`config.mk`:
```
export PLATFORM = asap7
export DESIGN_NAME = wrr_sched
export DESIGN_NICKNAME = d
export VERILOG_FILES = /design/src/rtl/arb_pkg.sv /design/src/rtl/rot_pridec.sv /design/src/rtl/wrr_sched.sv
export SDC_FILE = /design/constraint.sdc
export NUM_CORES = 1
export LEC_CHECK = 0
export BUFFER_PORTS_ARGS = -buffer_cell BUFx2_ASAP7_75t_R
export CAP_MARGIN = 20
export CORE_MARGIN = 2.5
export CORE_UTILIZATION = 57
export CORNER = TC
export CTS_BUF_LIST = BUFx4_ASAP7_75t_R
export DETAILED_ROUTE_END_ITERATION = 6
export PLACE_DENSITY_LB_ADDON = 0.05
export RECOVER_POWER = 25
export SLEW_MARGIN = 10
export SYNTH_ARGS = -nofsm -noshare
export SYNTH_HDL_FRONTEND = slang
export SYNTH_SLANG_ARGS = --single-unit
```
`constraint.sdc`:
```
# times in ps, capacitances in fF
create_clock -name clk -period 880 [get_ports clk]
set_input_delay 176 -clock clk [delete_from_list [all_inputs] [get_ports clk]]
set_output_delay 176 -clock clk [all_outputs]
set_load 5 [all_outputs]
```
`src/rtl/arb_pkg.sv`:
```
// Shared arbitration package.
// Holds the default requester count and weight width, an index-width helper,
// and the per-cycle decision type used by the weighted round-robin scheduler.
package arb_pkg;

  localparam int DEF_NUM_REQS = 4;
  localparam int DEF_QWID     = 4;

  // Width of an index into n entries. A single-entry arbiter still needs
  // one bit so that the ports keep a legal width.
  function automatic int idx_w(input int n);
    return (n > 1) ? $clog2(n) : 1;
  endfunction

  typedef enum logic [1:0] {
    DEC_IDLE   = 2'd0,
    DEC_HOLD   = 2'd1,
    DEC_ROTATE = 2'd2
  } dec_e;

endpackage

```
`src/rtl/rot_pridec.sv`:
```
// Rotating first-one priority decoder.
// Finds the first set bit of vec, searching upward from index start and
// wrapping modulo N, so that the entry just below start is searched last.
// Ports:
//   vec   - candidate vector
//   start - index searched first
//   found - at least one bit of vec is set
//   idx   - index of the first set bit in rotated order (0 when none)
module rot_pridec #(
  parameter int N  = 4,
  parameter int IW = 2
) (
  input  logic [N-1:0]  vec,
  input  logic [IW-1:0] start,
  output logic          found,
  output logic [IW-1:0] idx
);

  function automatic int wrap_idx(input int s, input int k);
    return (s + k) % N;
  endfunction

  // Walk from the far end back toward start so the nearest hit wins.
  always_comb begin
    found = 1'b0;
    idx   = '0;
    for (int k = N - 1; k >= 0; k--) begin
      if (vec[wrap_idx(int'(start), k)]) begin
        found = 1'b1;
        idx   = IW'(wrap_idx(int'(start), k));
      end
    end
  end

endmodule

```
`src/rtl/wrr_sched.sv`:
```
// Weighted round-robin scheduler for NUM_REQS FIFOs sharing one pop port.
// The current owner keeps the grant for up to weight[owner] consecutive
// packets, after which the turn passes to the next eligible requester.
// Grants are combinational so the FIFO pop lands in the decision cycle.
// Ports:
//   clk, rst  - clock, asynchronous active-high reset
//   blk       - downstream backpressure; no grant while high
//   reqs      - per-FIFO request (~empty)
//   weights   - flat weights, requester i at [(i+1)*QWID-1 : i*QWID]
//   gnt       - one-hot or zero grant (FIFO pop)
//   gnt_vld   - |gnt
//   gnt_idx   - granted index, 0 when no grant
//   gnt_last  - this grant consumes the owner's final credit
//
// decision | meaning
// IDLE     | blk high or nothing eligible; owner/credit held
// HOLD     | owner still eligible with credit left; credit decrements
// ROTATE   | turn passes to next eligible after owner; credit reloads
module wrr_sched
  import arb_pkg::*;
#(
  parameter int NUM_REQS = DEF_NUM_REQS,
  parameter int QWID     = DEF_QWID,
  parameter int IW       = idx_w(NUM_REQS)
) (
  input  logic                     clk,
  input  logic                     rst,
  input  logic                     blk,
  input  logic [NUM_REQS-1:0]      reqs,
  input  logic [NUM_REQS*QWID-1:0] weights,
  output logic [NUM_REQS-1:0]      gnt,
  output logic                     gnt_vld,
  output logic [IW-1:0]            gnt_idx,
  output logic                     gnt_last
);

  logic [IW-1:0]       owner_q, owner_d;
  logic [QWID-1:0]     credit_q, credit_d;
  logic [NUM_REQS-1:0] eligible;
  logic [IW-1:0]       search_start;
  logic                rot_found;
  logic [IW-1:0]       rot_idx;
  logic [QWID-1:0]     w_new;
  dec_e                dec;

  always_comb begin
    eligible = '0;
    for (int i = 0; i < NUM_REQS; i++) begin
      eligible[i] = reqs[i] & (weights[i*QWID +: QWID] != '0);
    end
  end

  // Owner is searched last, so the search begins one past it.
  assign search_start = (int'(owner_q) == NUM_REQS - 1) ? '0 : owner_q + IW'(1);

  rot_pridec #(
    .N  (NUM_REQS),
    .IW (IW)
  ) u_rot_pridec (
    .vec   (eligible),
    .start (search_start),
    .found (rot_found),
    .idx   (rot_idx)
  );

  assign w_new = weights[int'(rot_idx)*QWID +: QWID];

  // Outputs are gated by rst so they read zero during reset even though
  // they are combinational from inputs.
  always_comb begin
    dec      = DEC_IDLE;
    gnt_idx  = '0;
    gnt_last = 1'b0;
    owner_d  = owner_q;
    credit_d = credit_q;
    if (!rst && !blk) begin
      if (eligible[owner_q] && (credit_q != '0)) begin
        dec      = DEC_HOLD;
        gnt_idx  = owner_q;
        gnt_last = (credit_q == QWID'(1));
        credit_d = credit_q - QWID'(1);
      end else if (rot_found) begin
        dec      = DEC_ROTATE;
        gnt_idx  = rot_idx;
        gnt_last = (w_new == QWID'(1));
        owner_d  = rot_idx;
        credit_d = w_new - QWID'(1);
      end
    end
  end

  assign gnt_vld = (dec != DEC_IDLE);

  always_comb begin
    gnt = '0;
    for (int i = 0; i < NUM_REQS; i++) begin
      gnt[i] = gnt_vld && (gnt_idx == IW'(i));
    end
  end

  always_ff @(posedge clk or posedge rst) begin
    if (rst) begin
      owner_q  <= IW'(NUM_REQS - 1);
      credit_q <= '0;
    end else begin
      owner_q  <= owner_d;
      credit_q <= credit_d;
    end
  end

endmodule

```
Word-level counts from Yosys, hierarchy flattened
Index checks and enable logic that the tools add are counted.
{"block": "op_classes", "add_sub_neg": 6, "magnitude_cmp": 5, "eq_ne": 6, "shifts": 1, "n_mux": 33, "bitwise": 8, "reduce_logical": 21}
{"cell": "2-to-1 mux 2 bit", "count": 11}
{"cell": "nonzero test 4 bit", "count": 5}
{"cell": "indexed part select 16 x 5 -> 4 bit", "count": 1}
{"cell": "2-to-1 mux 1 bit", "count": 15}
{"cell": "< comparator 3 x 4 -> 1 bit (second input constant)", "count": 3}
{"cell": "binary-select mux 1 bit (select 2 bit)", "count": 5}
{"cell": "equality test 4 x 1 -> 1 bit (second input constant)", "count": 2}
{"cell": "2-to-1 mux 4 bit", "count": 2}
{"cell": "subtractor 4 x 1 -> 4 bit (second input constant)", "count": 2}
{"cell": "logical AND 1 bit", "count": 6}
{"cell": "< comparator 2 x 3 -> 1 bit (second input constant)", "count": 2}
{"cell": "OR reduction 2 bit", "count": 3}
{"cell": "adder 2 x 1 -> 2 bit (second input constant)", "count": 2}
{"cell": "adder 2 bit (second input constant)", "count": 2}
{"cell": "bitwise AND 1 bit", "count": 4}
{"cell": "equality test 2 x 1 -> 1 bit (second input constant)", "count": 2}
{"cell": "equality test 2 bit (second input constant)", "count": 2}
{"cell": "nonzero test 2 bit", "count": 2}
{"cell": "bitwise AND 1 bit (first input constant)", "count": 3}
{"cell": "AND reduction 3 bit", "count": 1}
{"cell": "zero test 1 bit", "count": 2}
{"cell": "zero test 2 bit", "count": 1}
{"cell": "AND reduction 2 bit", "count": 1}
{"cell": "inverter 1 bit", "count": 1}
{"block": "totals", "register_bits": 6, "input_bits": 23, "output_inout_bits": 8}

Logic depth before layout (Yosys ltp)
Gate-level depths: netlist (run 1).
{"block": "logic_depth", "word_depth": 17, "mapped_depth": 10, "ltp_nobuf": 8}

Modules after synthesis
From an unflattened synthesis (run 1), not the netlist that was laid out.
{"block": "unflattened", "hier_cells": 127, "area_unflattened_um2": 13.297}
{"mod": "wrr_sched", "instances": 1, "cells_each": 113, "area_per_inst_um2": 12.014, "seq_area_each_um2": 2.274}
{"mod": "rot_pridec", "instances": 1, "cells_each": 14, "area_per_inst_um2": 1.283, "seq_area_each_um2": 0.000}

Least setup slack after synthesis (run 1)
No wires, ideal clock.
{"block": "synth_path", "path_kind": "input port to output port", "start": "in weights[1]", "end": "out gnt_last", "arrival_time_ps": 483.0, "path_slack_ps": 221.0, "cell_stages": 8, "n_path_buf": 0, "path_cell_list": "OR4x2 NAND3x1 AO32x1 AOI221x1 INVx1 AOI21x1 OR5x1 AOI21x1"}
{"block": "synth_between", "elab_chain_cells": 14, "elab_cells_between_ends": 29, "cone_classes": "eq/ne: 1; shift: 1; mux: 24; bitwise: 1; reduce/logical: 2"}
{"item": "start, declared", "line": "wrr_sched.sv:30", "text": "input logic [NUM_REQS*QWID-1:0] weights,"}
{"item": "nonzero test 4 bit", "line": "wrr_sched.sv:49", "text": "eligible[i] = reqs[i] & (weights[i*QWID +: QWID] != '0);"}
{"item": "bitwise AND 1 bit", "line": "wrr_sched.sv:49"}
{"item": "binary-select mux 1 bit (select 2 bit)", "line": "rot_pridec.sv:28", "text": "if (vec[wrap_idx(int'(start), k)]) begin"}
{"item": "2-to-1 mux 1 bit (not written as such) (2 in series)", "line": "rot_pridec.sv:28"}
{"item": "2-to-1 mux 2 bit (4 in series)", "line": "rot_pridec.sv:28"}
{"item": "indexed part select 16 x 5 -> 4 bit", "line": "wrr_sched.sv:66", "text": "assign w_new = weights[int'(rot_idx)*QWID +: QWID];"}
{"item": "equality test 4 x 1 -> 1 bit", "line": "wrr_sched.sv:85", "text": "gnt_last = (w_new == QWID'(1));"}
{"item": "2-to-1 mux 1 bit", "line": "wrr_sched.sv:82", "text": "end else if (rot_found) begin"}
{"item": "2-to-1 mux 1 bit *", "line": "wrr_sched.sv:77", "text": "if (eligible[owner_q] && (credit_q != '0)) begin"}
{"item": "2-to-1 mux 1 bit *", "line": "wrr_sched.sv:76", "text": "if (!rst && !blk) begin"}
{"item": "end, declared", "line": "wrr_sched.sv:34", "text": "output logic gnt_last"}
Mark *: on every way between the ends. The rest lies on a longest branch, timed or not. The select of a mux whose other input is x is not followed.

Worst setup path in the final report (run 1)
Ends and elaborated chain as after synthesis.

==> results of run 1 <==
-- kinds of logic after synthesis --
logic type,synth area share [%]
AND/OR/NAND/NOR,41.3
AO/OA/AOI/OAI,31.4
buffers and inverters,6.79
flip-flops,16.6
XOR/XNOR,3.61
other,0.318
-- cell type report --
cell class | count | area [µm²] | area share, %
multi-input combinational | 100 | 10.5 | 60.9
sequential | 6 | 2.27 | 13.2
timing repair buffer | 30 | 2.19 | 12.7
tap | 34 | 0.991 | 5.76
inverter | 16 | 0.700 | 4.07
clock buffer | 3 | 0.306 | 1.78
tie | 6 | 0.262 | 1.53
-- worst max-delay path by stage --
stage,depth (start not counted),slack [ps],from,endpoint
floorplan,8,221,weights[1],gnt_last
global placement,10,178,weights[1],gnt_last
detailed placement,10,174,weights[1],gnt_last
CTS,10,174,weights[1],gnt_last
global route,10,160,weights[1],gnt_last
finish,10,175,weights[1],gnt_last
-- where the power goes --
| group | switching [µW] | internal [µW] | leakage (µW) |
|---|---|---|---|
| logic | 40.4 | 35.9 | 0.0108 |
| clock network | 2.80 | 6.07 | 0.000358 |
| registers | 6.35 | 13.8 | 0.00107 |
| total | 49.6 | 55.8 | 0.0122 |
-- worst register-to-register path, delay by kind of cell, from the launching register on --
kind,cells,stage delay [ps]
AOI/OAI and AO/OA,5,205
xor gates and xnor gates,1,27
buffers and inverters,1,40
DFF,1,76
and+or+nand+nor,1,33
-- sequential cells by signal, summed over array words and instances (netlist names) --
name      flops
owner_q       2
credit_q      4
-- metrics by stage --
step                      utilization, %  hold WS (ps)  worst slack (ps)  area (µm²)
after CTS                           77.1          67.8               174        17.2
after global placement              75.8          66.6               178        16.9
after global routing                77.1          69.6               160        17.2
after detailed placement            75.8          67.5               174        16.9
after floorplan                        -          62.4               221        14.0
final                               77.1          67.5               175        17.2
-- layout by cell type (no fill, tap or decap), types with 2 or more instances in the layout --
master	count
INVx1	16
OR2x2	5
OR4x1	2
OAI21x1	4
OR3x1	5
OA211x2	4
AOI21x1	8
BUFx2	30
OA21x2	4
TIEHIx1	6
NOR2x1	10
AO21x1	5
BUFx4	3
DFFASRHQNx1	6
NAND2x1	8
AOI211x1	2
AND3x1	14
AND2x2	13
XNOR2x2	2
-- per-layer routing --
| layer | vias to the layer above | GRT usage [%] |
|---|---|---|
| M2 | 595 | 6.67 |
| M7 | - | 0 |
| M5 | 0 | 1.82 |
| M4 | 13 | 3.27 |
| M1 | 507 | - |
| M3 | 63 | 8.43 |
| M6 | 0 | 0 |
==> flow_summary.ini, run 1 <==
[outcome]
status = finished clean

[drt]
via_per_inst = 6.04
drc = 0
wirelength_m2_um = 104
drt-initial-drc-count = 86
ant_nets = 0
drt-total-wl_um = 337
highest_layer = M5
wl_m4_um = 53
num_vias = 1178
route.m3.wl_um = 162
dr.pass1.iters = 3
wl_per_cell_um = 1.73

[global_route]
grt_use_total_pct = 4.12
grt_first_pass_wirelength_um = 528
grt_pass1_vias = 1130
grt_max_degree = 18
grt_overflow = 0

[die]
start_util_pct = 61.6
chipHeight_um = 9.91
io_pins = 31
die_area_um2 = 98.2
rows = 17
die_x_um = 9.91
fp.coreArea_um2 = 22.3

[logic_synthesis]
synth_area_leaders = DFFASRHQNx1 17%, AND3x1 8.9%, AND2x2 8.3%
ys_ff_latch = 6
syn_area_per_cell_um2 = 0.110
ys_seq_area_share_pct = 16.6
synth.most_common_cell = INVx1
yosysTopAreaCell = DFFASRHQNx1
synth_ff_type = DFFASRHQNx1
synth_top_area_share_pct = 16.6
async_reset_ff_share_pct = 100
yosys_warnings = 1
synth_cells = 125
synthDistinctLibCells = 32
synth_area_um2 = 13.7
yosys-top-cells-count = 16 x INVx1, 14 x AND3x1, 13 x AND2x2

[worst_setup_path]
start_kind = input port
endpoint_kind = output pin
cpPeakStageDelay_ps = 60
critPathRequiredTime_ps = 704
critPathKind = input port to output pin
crit_family = simple AND/OR/NAND/NOR gates
arrival_ps = 529
path_cells = BUFx2, OR4x2, NAND3x1, AO32x1, AOI221x1, INVx1, AOI21x1, OR5x1, AOI21x1, BUFx2
path_buf_inv = 3
r2r-end = credit_q[2]
rr_worst_depth = 8
r2r-start = owner_q[1]
critPathSlowestCell = AOI221x1
r2r_slack_ps = 484
cp_max_fo = 10

[pwr]
p_leak_uw = 0.0122
powerDensity_mw_per_mm2 = 6130
power.total_uw = 105
ir_drop_mv = 2.52

[sta]
fin_crit_sh_pct = 80.1
clock_skew_ps = 1.12
tightest_slew_ps = 119
hold_viol_final = 0
post-route-min-period_ps = 705
slew_headroom_pct = 62.8
fmax_ghz = 1.42
final_max_slew_viol_count = 0
rsz0062_at_grt = false
final.setup.tns_ps = 0
setup_viol = 0

[clock_tree]
clk_pin_slew_worst_paths_ps = 11
clock_sinks = 6
cts.path.max_buffers = 2
cts_tree = done
root_buffer = BUFx4
cts_setup_buffers = 0
ctsResizeCount = 0
cts_buffers = 3
htree_levels = 1
clock_latency_ps = 45
cts_hold_buf = 0

[run]
cap_violations = 0

[place]
hpwl_um = 305
port-buffer-count = 30
numPlacedInstances = 192
gp_congestion = 0.531

[worst_hold_path]
hp-start = credit_q[1]
hold_end = credit_q[1]
holdPathStages = 1
min_path_type = flop to flop

[cells_and_area]
antenna_cells = 0
nFillCells = 139
final_cells = 195
final_layout_size_suffix_gt1_share_pct = 40.4
final_nets = 186
syn_to_final_growth_pct = 25.3
(Power assumes the default switching activity.)
==> inputs of run 2 (changes only) <==
- ABC_AREA: not set -> 1
- CORE_UTILIZATION: 57 -> 51
- clock period: 880 -> 640 ps (I/O delays scaled with it)
==> run 2 against run 1 <==
Via count grew 35%. Sequential share of layout area shrank 2.7 points. Synthesized area grew 32%. Final area grew 26%. Non-clock buffer count grew 1. Highest routed layer unchanged.
==> flow_summary.ini, run 2 <==
[worst_setup_path]
arrival_ps = 482
path_buf_inv = 4
crit_family = simple AND/OR/NAND/NOR gates
endpoint_kind = output pin
path_common_cell = AOI21x1
start_kind = input port
critPathRequiredTime_ps = 512
critPathSlowestCell = AO21x1
critPathKind = input port to output pin
cpPeakStageDelay_ps = 50
path_cells = BUFx2, NOR2x1, AOI21x1, NAND2x1, AOI21x1, NOR2x2, NAND2x1, INVx1, AO21x1, INVx4, AOI21x1, NOR2x2, AND3x1, NAND2x2, AOI21x1, BUFx2
cp_max_fo = 5

[global_route]
grt_use_total_pct = 4.23
grt_max_degree = 11
grt_overflow = 0
grt_pass1_vias = 1490
grt_first_pass_wirelength_um = 684

[logic_synthesis]
ys_seq_area_share_pct = 12.6
yosys.area_share.adder_pct = 0
yosys_warnings = 1
async_reset_ff_share_pct = 100
yosys-top-cells-count = 23 x OAI21x1, 22 x AOI21x1, 21 x INVx1, 21 x NAND2x1, 18 x NOR2x1
synthDistinctLibCells = 28
synth_area_leaders = OAI21x1 15%, AOI21x1 14%, DFFASRHQNx1 13%
ys_ff_latch = 6
yosys.area_share.simple_pct = 35.3
synth_top_area_share_pct = 14.8
synth_ff_type = DFFASRHQNx1
synth_comb_area_leader = compound AO/OA/AOI/OAI gates
synth_compound_area_share_pct = 39.0
syn_area_per_cell_um2 = 0.109
yosysTopAreaCell = OAI21x1
synth_area_um2 = 18.1
synth.most_common_cell = OAI21x1
synth_xor_area_share_pct = 2.65
synth_cells = 167

[sta]
fmax_ghz = 1.64
slew_headroom_pct = 71.9
rsz0062_at_grt = false
final.setup.tns_ps = 0
post-route-min-period_ps = 610
fin_crit_sh_pct = 95.3
final_max_slew_viol_count = 0
clock_skew_ps = 1.07
hold_viol_final = 0
setup_viol = 0
tightest_slew_ps = 89.8

[cells_and_area]
final_layout_size_suffix_gt1_share_pct = 33.7
largest_register_ffs = 4
fin_util_pct = 64.9
layout_common_cells = 30 x BUFx2, 23 x OAI21x1, 22 x AOI21x1
top_regs = credit_q (4), owner_q (2)
top_register = credit_q
syn_to_final_growth_pct = 19.5
antenna_cells = 0
final_cells = 244
final_nets = 227
layout_commonest_cell = BUFx2

[clock_tree]
ctsResizeCount = 0
cts_tree = done
cts.path.max_buffers = 2
htree_levels = 1
cts_setup_buffers = 0
root_buffer = BUFx4
clk_pin_slew_worst_paths_ps = 11
cts_buffers = 3
clock_sinks = 6
clock_latency_ps = 45
cts_hold_buf = 0

[drt]
dr.pass1.iters = 1
ant_nets = 0
drt-total-wl_um = 412
via_per_inst = 6.52
drt-initial-drc-count = 0
drc = 0
wl_per_cell_um = 1.69
num_vias = 1590

[die]
rows = 21
fp.coreArea_um2 = 33.4
io_pins = 31
die_x_um = 11.0
die_area_um2 = 120
chipHeight_um = 11.0
start_util_pct = 54.3

[place]
numPlacedInstances = 241
gp_congestion = 0.485
port-buffer-count = 30
hpwl_um = 361

[outcome]
status = finished clean

[worst_hold_path]
min_path_type = flop to flop

[run]
cap_violations = 0
-- run 2: changes by cell type after synthesis, sizes merged, moves of 2 or more --
cell / previous run / this run
AO32: 2 / 0
OR3: 5 / 0
AOI21: 8 / 22
OAI21: 4 / 23
AND3: 14 / 3
NAND2: 8 / 22
AND2: 13 / 9
OR4: 3 / 0
OA211: 4 / 0
INV: 16 / 27
OR2: 5 / 2
BUF: 2 / 4
NOR2: 10 / 26
-- run 2: path summary, 6_finish.rpt --
path	startpoint	to	slack [ps]	cells past startpoint
max in group asynchronous	rst	owner_q[0]	510	2
min in group asynchronous	rst	credit_q[3]	95	2
worst max register to register	owner_q[0]	credit_q[2]	219	15
worst max-delay path	weights[12]	gnt_last	30	16
worst min-delay path	credit_q[1]	credit_q[1]	66	1
worst min register to register	credit_q[1]	credit_q[1]	66	1
-- run 2: logic make-up (layout without fill, tap and decap cells) --
kind of cell              after synthesis  in the layout
DFF                                     6              6
AOI/OAI and AO/OA                      61             61
xor gates and xnor gates                3              3
other                                   1              6
buffers and inverters                  31             61
and+or+nand+nor                        65             65
-- run 2: worst register-to-register path: stages (launching register included) --
cell and delay, ps:
DFFASRHQNx1 60, BUFx3 35, INVx3 24, NAND2x1 32
AOI21x1 20, NOR2x2 22, NAND2x1 11, INVx1 10
AO21x1 50, INVx4 26, AOI21x1 24, NOR2x2 20
NAND2x1 22, AND2x2 25, OAI21x1 10, NAND2x1 12
-- run 2: routing by layer --
metal / GRT usage [%] / up-vias / routed length (µm)
M7: 0 / - / 0
M6: 0 / 0 / 0
M5: 2.02 / 0 / 29
M4: 1.59 / 26 / 24
M3: 8.67 / 68 / 212
M2: 8.26 / 886 / 146
M1: - / 610 / -
-- run 2: area by class of cell --
| class | instances | area [µm²] |
|---|---|---|
| flip-flops and latches | 6 | 2.27 |
| clock buffers | 3 | 0.306 |
| repair buffers | 31 | 2.27 |
| fillers | 213 | 11.7 |
| well taps | 42 | 1.22 |
| tie cells | 6 | 0.262 |
| inverters | 27 | 1.36 |
| multi-input cells | 129 | 14.0 |
-- run 2: stage by stage --
step | worst slack, ps | hold WS, ps | cell area [µm²]
floorplan | 97.3 | 62.5 | 18.3
finish | 29.9 | 66.2 | 21.7
CTS | 32.7 | 65.8 | 21.7
global route | 16.9 | 67.3 | 21.7
global placement | 37.6 | 65.2 | 21.3
detailed placement | 33.3 | 65.8 | 21.3
Power of run 2 is not shown: default switching activity piles up to over one toggle a cycle in this logic, so the estimate is an artifact.
==> inputs of run 3 (changes only) <==
- CAP_MARGIN: 20 -> not set
- SETUP_SLACK_MARGIN: not set -> 40.0
==> run 3 against run 2 <==
Die area stayed put. Maximum frequency increased by 3.3%. Final area is 7.3% higher. Hold slack worse by 0.41 ps. Clock skew about the same. Critical path depth rose by 1. Cell count is 6.1% higher. Sequential cell count unchanged. Utilization grew 4.8 points. Via count decreased by 1.6%. Global-route usage grew 0.11 points. First-iteration DRC count rose by 14. Largest cell class unchanged.
==> flow_summary.ini, run 3 (synthesized netlist as in run 2, its figures left out) <==
[drt]
wl_per_cell_um = 1.66
dr.pass1.iters = 2
via_per_inst = 6.04
drt-total-wl_um = 429
drc = 0
num_vias = 1564
ant_nets = 0
drt-initial-drc-count = 14

[sta]
rsz0062_at_grt = false
final_max_slew_viol_count = 0
fmax_ghz = 1.69
fin_crit_sh_pct = 92.3
post-route-min-period_ps = 591
setup_viol = 0
slew_headroom_pct = 77.0
hold_viol_final = 0
tightest_slew_ps = 73.5
final.setup.tns_ps = 0
clock_skew_ps = 1.09

[worst_setup_path]
r2r-end = credit_q[2]
r2r-start = owner_q[0]
crit_family = simple AND/OR/NAND/NOR gates
critPathKind = input port to output pin
cp_max_fo = 7
critPathSlowestCell = NOR2x2
path_cells = BUFx2, NOR2x1, AOI21x1, NAND2x1, INVx1, OAI21x1, NAND2x1, OAI21x1, NOR2x2, BUFx3, OAI21x1, AOI21x1, NOR2x1, AND2x4, NAND2x2, AOI21x1, BUFx3
cpPeakStageDelay_ps = 31
r2r_slack_ps = 214
endpoint_kind = output pin
path_buf_inv = 4
critPathRequiredTime_ps = 512
arrival_ps = 463
start_kind = input port
rr_worst_depth = 17

[cells_and_area]
final_layout_size_suffix_gt1_share_pct = 40.6
nFillCells = 201
layout_common_cells = 29 x BUFx2, 23 x OAI21x1, 22 x AOI21x1
layout_commonest_cell = BUFx2
antenna_cells = 0
top_regs = credit_q (4), owner_q (2)
top_register = credit_q
syn_to_final_growth_pct = 28.2
final_nets = 242
largest_register_ffs = 4

[clock_tree]
clk_pin_slew_worst_paths_ps = 11
cts_tree = done
cts_buffers = 3
cts.path.max_buffers = 2
root_buffer = BUFx4
htree_levels = 1
clock_sinks = 6
clock_latency_ps = 45
cts_hold_buf = 0

[global_route]
grt_pass1_vias = 1530
grt_use_total_pct = 4.34
grt_first_pass_wirelength_um = 700
grt_overflow = 0
grt_max_degree = 11

[die]
rows = 21
die_area_um2 = 120
chipHeight_um = 11.0
start_util_pct = 54.3
io_pins = 31
die_x_um = 11.0
fp.coreArea_um2 = 33.4

[run]
cap_violations = 0

[worst_hold_path]
min_path_type = flop to flop
hold_end = credit_q[1]
holdPathStages = 1
hp-start = credit_q[1]

[outcome]
status = finished clean

[place]
gp_congestion = 0.485
hpwl_um = 361
port-buffer-count = 30
-- run 3: cell count changes in the layout (fill, tap and decap cells not counted) --
cell    change
NOR2x1      -3
INVx1       -1
BUFx2       -1
NOR2x2      +3
AO21x2      +1
BUFx6f      +1
INVx2       +1
BUFx3      +15
AO21x1      -1
-- run 3: metrics by stage --
step                      instances  setup WS [ps]  instance area (µm²)  hold slack, ps  utilization, %
final                           259           49.3                 23.2            65.8            69.6
after global routing            259           35.5                 23.2            67.3            69.6
after CTS                       249           40.3                 22.2            65.8            66.4
after detailed placement        241           33.3                 21.3            65.8            64.0
after global placement          241           37.6                 21.3            65.2            64.0
after floorplan                 172           97.3                 18.3            62.5               -
-- run 3: repair_timing --
action / CTS / global route
pin swaps: 2 / 11
gates resized for setup: 1 / 5
endpoints found under the setup margin: 1 / 3
setup buffers: 5 / 10
-- run 3: final cells by class --
class / count / area (µm²) / share of cell area (%)
repair buffers: 46 / 3.66 / 15.7
well taps: 42 / 1.22 / 5.27
inverters: 27 / 1.37 / 5.90
tie cells: 6 / 0.262 / 1.13
clock buffers: 3 / 0.306 / 1.32
flip-flops and latches: 6 / 2.27 / 9.79
multi-input cells: 129 / 14.1 / 60.9
-- run 3: worst max path at each step --
| stage | slack (ps) | from | cells past startpoint | to |
|---|---|---|---|---|
| floorplan | 97 | weights[14] | 14 | gnt_last |
| global placement | 38 | weights[12] | 16 | gnt_last |
| detailed placement | 33 | weights[14] | 18 | gnt_last |
| CTS | 40 | weights[14] | 18 | gnt_last |
| global route | 35 | weights[8] | 17 | gnt_last |
| finish | 49 | weights[8] | 17 | gnt_last |
-- run 3: routing by layer --
layer  GRT usage [%]  routed length (µm)  part of all wire, %
M7                 0                   0                    0
M6                 0                   0                    0
M5              2.02                  28                  6.5
M4              1.59                  26                  6.1
M3              9.05                 229                   53
M2              8.37                 145                   34
Power of run 3 is left out for the same reason.
